$ cat config.mk
export PLATFORM = ihp-sg13g2
export DESIGN_NAME = baud_ctrl_flat
export DESIGN_NICKNAME = d
export VERILOG_FILES = /design/src/rtl/baud_ctrl_if.sv /design/src/rtl/baud_ctrl.sv /design/src/flat_wrapper.sv
export SDC_FILE = /design/constraint.sdc
export NUM_CORES = 1
export LEC_CHECK = 0
export BUFFER_PORTS_ARGS = -buffer_cell sg13g2_buf_2
export CAP_MARGIN = 20
export CORE_AREA = 18 18 81 84
export CTS_BUF_LIST = sg13g2_buf_8
export DETAILED_ROUTE_END_ITERATION = 6
export DIE_AREA = 0 0 99 102
export GPL_TIMING_DRIVEN = 0
export PLACE_DENSITY_LB_ADDON = 0.15
export REMOVE_ABC_BUFFERS = 1
export SLEW_MARGIN = 0
export SYNTH_ARGS = -nofsm -noshare
export SYNTH_HDL_FRONTEND = slang
export SYNTH_SLANG_ARGS = --single-unit
$ cat constraint.sdc
create_clock -name clk -period 2.27 [get_ports clk]
set_clock_uncertainty 0.1 [all_clocks]
set_input_delay 0.454 -clock clk [delete_from_list [all_inputs] [get_ports clk]]
set_output_delay 0.454 -clock clk [all_outputs]
set_load 0.03 [all_outputs]
$ cat src/rtl/baud_ctrl_if.sv
// Baud controller handshake bundle: frame controls, generator phase
// inputs and the registered control/tick outputs.
interface baud_ctrl_if;
    logic       start;
    logic       stop;
    logic       resync;
    logic [3:0] arb_bits;
    logic [1:0] bg_cnt;
    logic       bg_inc;
    logic       bg_sync;
    logic       bg_sel;
    logic       bit_tick;
    logic       sample_tick;
    logic       busy;
    logic [1:0] state;

    modport master (
        output start, stop, resync, arb_bits, bg_cnt, bg_inc,
        input  bg_sync, bg_sel, bit_tick, sample_tick, busy, state
    );

    modport slave (
        input  start, stop, resync, arb_bits, bg_cnt, bg_inc,
        output bg_sync, bg_sel, bit_tick, sample_tick, busy, state
    );
endinterface

$ cat src/rtl/baud_ctrl.sv
// Baud controller: low-speed arbitration bits, then switch the
// generator to the high-speed divisor until the frame ends.
module baud_ctrl (
    input  logic         clk,
    input  logic         reset,
    baud_ctrl_if.slave   bus
);
    typedef enum logic [1:0] {
        IDLE = 2'd0,
        ARB  = 2'd1,
        DATA = 2'd2,
        TAIL = 2'd3
    } state_e;

    state_e     state_q, state_d;
    logic [3:0] cnt_q, cnt_d;
    logic [3:0] arb_q, arb_d;
    logic       sync_q, sync_d;
    logic       sel_q, sel_d;
    logic       btick_q, btick_d;
    logic       stick_q, stick_d;
    logic       busy_q, busy_d;

    logic boundary;
    logic midpoint;
    logic active;
    logic switch_now;

    // Phase events are meaningless while the generator is held at zero.
    assign boundary = bus.bg_inc && (bus.bg_cnt == 2'd0) && !sync_q;
    assign midpoint = bus.bg_inc && (bus.bg_cnt == 2'd2) && !sync_q;
    assign active   = (state_q == ARB) || (state_q == DATA);

    always_ff @(posedge clk) begin
        if (reset) begin
            state_q <= IDLE;
            cnt_q   <= 4'd0;
            arb_q   <= 4'd0;
            sync_q  <= 1'b1;
            sel_q   <= 1'b0;
            btick_q <= 1'b0;
            stick_q <= 1'b0;
            busy_q  <= 1'b0;
        end else begin
            state_q <= state_d;
            cnt_q   <= cnt_d;
            arb_q   <= arb_d;
            sync_q  <= sync_d;
            sel_q   <= sel_d;
            btick_q <= btick_d;
            stick_q <= stick_d;
            busy_q  <= busy_d;
        end
    end

    always_comb begin
        state_d = state_q;
        cnt_d   = cnt_q;
        arb_d   = arb_q;
        unique case (state_q)
            IDLE: begin
                if (bus.start) begin
                    arb_d   = bus.arb_bits;
                    cnt_d   = 4'd0;
                    state_d = (bus.arb_bits != 4'd0) ? ARB : DATA;
                end
            end
            ARB: begin
                if (bus.stop) begin
                    state_d = TAIL;
                end else if (boundary) begin
                    if (cnt_q + 4'd1 == arb_q) begin
                        state_d = DATA;
                        cnt_d   = 4'd0;
                    end else begin
                        cnt_d = cnt_q + 4'd1;
                    end
                end
            end
            DATA: begin
                if (bus.stop) state_d = TAIL;
            end
            TAIL: begin
                if (boundary) state_d = IDLE;
            end
            default: state_d = IDLE;
        endcase
    end

    assign switch_now = (state_q == ARB) && (state_d == DATA);

    always_comb begin
        sync_d  = (state_d == IDLE) || switch_now ||
                  (bus.resync && active && !bus.stop);
        sel_d   = sel_q;
        if (state_d == IDLE)
            sel_d = 1'b0;
        else if (state_q != DATA && state_d == DATA)
            sel_d = 1'b1;
        btick_d = boundary && (state_q != IDLE);
        stick_d = midpoint && (state_q != IDLE);
        busy_d  = (state_d != IDLE);
    end

    assign bus.bg_sync     = sync_q;
    assign bus.bg_sel      = sel_q;
    assign bus.bit_tick    = btick_q;
    assign bus.sample_tick = stick_q;
    assign bus.busy        = busy_q;
    assign bus.state       = state_q;
endmodule

$ cat src/flat_wrapper.sv
// flat-port wrapper written by rule: the top's interface ports become plain ports
module baud_ctrl_flat 
  (clk, reset, bus_start, bus_stop, bus_resync, bus_arb_bits, bus_bg_cnt, bus_bg_inc, bus_bg_sync, bus_bg_sel, bus_bit_tick, bus_sample_tick, bus_busy, bus_state);
  baud_ctrl_if bus_i ();
  input  logic clk;
  input  logic reset;
  input wire logic [$bits(bus_i.start)-1:0] bus_start;
  input wire logic [$bits(bus_i.stop)-1:0] bus_stop;
  input wire logic [$bits(bus_i.resync)-1:0] bus_resync;
  input wire logic [$bits(bus_i.arb_bits)-1:0] bus_arb_bits;
  input wire logic [$bits(bus_i.bg_cnt)-1:0] bus_bg_cnt;
  input wire logic [$bits(bus_i.bg_inc)-1:0] bus_bg_inc;
  output wire logic [$bits(bus_i.bg_sync)-1:0] bus_bg_sync;
  output wire logic [$bits(bus_i.bg_sel)-1:0] bus_bg_sel;
  output wire logic [$bits(bus_i.bit_tick)-1:0] bus_bit_tick;
  output wire logic [$bits(bus_i.sample_tick)-1:0] bus_sample_tick;
  output wire logic [$bits(bus_i.busy)-1:0] bus_busy;
  output wire logic [$bits(bus_i.state)-1:0] bus_state;
  assign bus_i.start = bus_start;
  assign bus_i.stop = bus_stop;
  assign bus_i.resync = bus_resync;
  assign bus_i.arb_bits = bus_arb_bits;
  assign bus_i.bg_cnt = bus_bg_cnt;
  assign bus_i.bg_inc = bus_bg_inc;
  assign bus_bg_sync = bus_i.bg_sync;
  assign bus_bg_sel = bus_i.bg_sel;
  assign bus_bit_tick = bus_i.bit_tick;
  assign bus_sample_tick = bus_i.sample_tick;
  assign bus_busy = bus_i.busy;
  assign bus_state = bus_i.state;
  baud_ctrl u_core (.clk(clk), .reset(reset), .bus(bus_i));
endmodule
==> results.yml <==
hold_path:
  whs_path_depth: 2
  min_from: "u_core.arb_q[3]"
  holdPathEnd: "u_core.arb_q[3]"
  hp-class: "register to register"
power:
  seq_power_share_pct: 54.5
  vdd.ir_drop.worst_uv: 1920
  power.density_nw_per_um2: 343
  netSwitchingFraction_pct: 18.7
  switchingPower_mw: 0.131
  p_comb_share_pct: 11.5
  finalPower_mw: 0.699
  pwr-share-clk_pct: 33.9
  internal_power_mw: 0.569
  p_leak_nw: 130
global_routing:
  grt_pass1_wl_um: 5130
  track_usage_pct: 4.77
  grt_antenna_before_repair: 0
  grt_max_degree: 9
  grt_pass1_vias: 884
  overflow: 0
logic_synthesis:
  postSynthCellCount: 108
  syn_area_per_cell_um2: 15.1
  synth-seq-cells: 15
  ys_types: 28
  synth_warnings: 1
  seq_area_frac_synth_pct: 45.2
  synth-main-ff-cell: "dfrbpq_1"
  synth_area_um2: 1630
outcome:
  status: "finished, final reports clean"
sta:
  setup_viol: 0
  fin_tns_setup_ns: 0
  hold_ws_ns: 0.210
  setup_slack_ns: 0.749
  worst-slew-pin-transition_ns: 0.313
  maxSlewViolCount: 0
  fmax_ghz: 0.657
  drv_fanout: 0
  rsz0062_at_grt: "false"
  slew_headroom_pct: 87.5
  hold_viol_final: 0
  fin_crit_sh_pct: 67.0
  finalCriticalPeriod_ns: 1.52
clocking:
  cts_post_setup_buffers_inserted: 0
  cts_htree_levels: 2
  path_clk_slew_ns: 0.02
  cts_tree: "done"
  cts.sinks: 15
  root_buffer: "buf_8"
  insertion_delay_ns: 0.14
  cts_hold_buf: 0
  numCtsBuffers: 5
  cts_resized: 0
  clock_path_buffers: 2
die:
  rows: 17
  taps: 0
  die_height_um: 102
  core_um2: 4010
  initial_core_util_pct: 40.5
  die_w_um: 99
  io_pins: 19
  die-area_um2: 10100
cells_and_area:
  layout_commonest_cell: "buf_2"
  final_nets: 163
  drive_above_1_share_pct: 17.3
  final_cells: 150
  final_cell_mix: "buf_2 (18), dfrbpq_1 (15), tiehi (15)"
  area_growth_pct: 25.6
  diodes: 0
worst_setup_path:
  critPathMaxFanout: 8
  worstSetupStartpointType: "register"
  worstPathRequired_ns: 2.16
  cp.arrival_ns: 1.41
  ff2ff_setup_slack_ns: 0.75
  worst-setup-path-type: "register to register"
  reg2reg_depth: 6
  reg2reg_from: "u_core.cnt_q[0]"
  end_kind: "register"
  r2r-end: "u_core.bus.bg_sel"
route:
  via_per_inst: 5.72
  vias: 858
  post_drt_wl_per_cell_um: 19.9
  drt_iter0_drc: 41
  antenna_left: 0
  wl_um: 2990
  drcViolationCount: 0
  drt_pass1_iterations: 4
placement:
  hpwl_um: 2390
  io_buffers: 18
  dp.cells: 144
  place_congestion: 0.479
  place_ws_ns: 0.736
run:
  cap_violations: 0
-- state kept, by name, indices dropped and copies added (netlist names) --
name	flops
u_core.bus.busy	1
u_core.bus.bit_tick	1
u_core.bus.sample_tick	1
u_core.bus.bg_sync	1
u_core.cnt_q	4
u_core.arb_q	4
u_core.bus.state	2
u_core.bus.bg_sel	1
-- per-stage QoR --
| stage | instance area, um^2 | utilization [%] |
|---|---|---|
| detailed placement | 1920 | 47.8 |
| floorplan | 1700 | - |
| finish | 2040 | 50.9 |
| global placement | 1870 | 46.6 |
| global route | 2040 | 50.9 |
| CTS | 2040 | 50.9 |
-- layer usage --
layer | routed length, um | vias up | track usage [%] | share of wire, %
Metal1 | - | 464 | - | -
Metal2 | 1550 | 375 | 12.0 | 52
Metal3 | 1350 | 19 | 7.47 | 45
Metal4 | 87 | 0 | 0 | 2.9
Metal5 | 0 | - | 0 | 0
-- critical path, stage by stage (launching register included) --
cell and delay, ns:
dfrbpq_1 0.18, buf_1 0.16, nand3_1 0.19, xnor2_1 0.16
a221oi_1 0.22, nand3b_1 0.19, a221oi_1 0.17
-- logic make-up (layout without fill, tap and decap cells) --
kind of cell           count (synthesis)  in the layout  share of synthesized area, %
flip-flops                            15             15                          45.2
XOR/XNOR                               3              3                          2.68
AND/OR/NAND/NOR                       58             58                          31.8
buffers and inverters                  5             33                          2.12
other                                  1             15                         0.446
AO/OA/AOI/OAI                         26             26                          17.7
-- how the worst max path moves through the flow --
stage	startpoint	endpoint	slack [ns]	cells past startpoint
floorplan	bus_bg_inc	u_core.cnt_q[1]	0.94	5
global placement	bus_bg_inc	u_core.cnt_q[3]	0.75	6
detailed placement	bus_bg_inc	u_core.cnt_q[1]	0.74	6
CTS	u_core.cnt_q[0]	u_core.bus.bg_sel	0.74	6
global route	u_core.cnt_q[0]	u_core.bus.bg_sel	0.61	6
finish	u_core.cnt_q[0]	u_core.bus.bg_sel	0.75	6
-- final cells by class --
cell class                 instances  area [um^2]
fill                             246         1970
multi-input combinational         87          849
sequential                        15          735
timing repair buffer              25          214
clock buffer                       5          118
tie                               15          109
inverter                           2         10.9
clock inverter                     1         5.44
-- synthesized netlist by cell type, drive strengths merged, types with 2 or more instances --
cell     n  area (um^2)
nor2     6         47.2
nand3    7         63.5
dfrbpq  15          735
inv      2         10.9
nor2b    5         45.4
nand2b   6         54.4
o21ai    3         27.2
nand2   15          112
nand3b   2         25.4
and2     4         36.3
a21oi   11         99.8
a21o     5         63.5
xor2     2         29.0
buf      3         23.6
nor3     4         36.3
or2      5         47.2
a221oi   6         87.1
-- power by group through the flow --
stage | registers [mW] | logic (mW) | clock network (mW)
6_report | 0.381 | 0.0807 | 0.237
3_3_place_gp | 0.387 | 0.0727 | 0
2_1_floorplan | 0.394 | 0.0392 | 0
4_1_cts | 0.382 | 0.0804 | 0.243
5_1_grt | 0.383 | 0.0905 | 0.257
3_5_place_dp | 0.384 | 0.0801 | 0
Note: power is estimated with default switching activity, not from simulation.
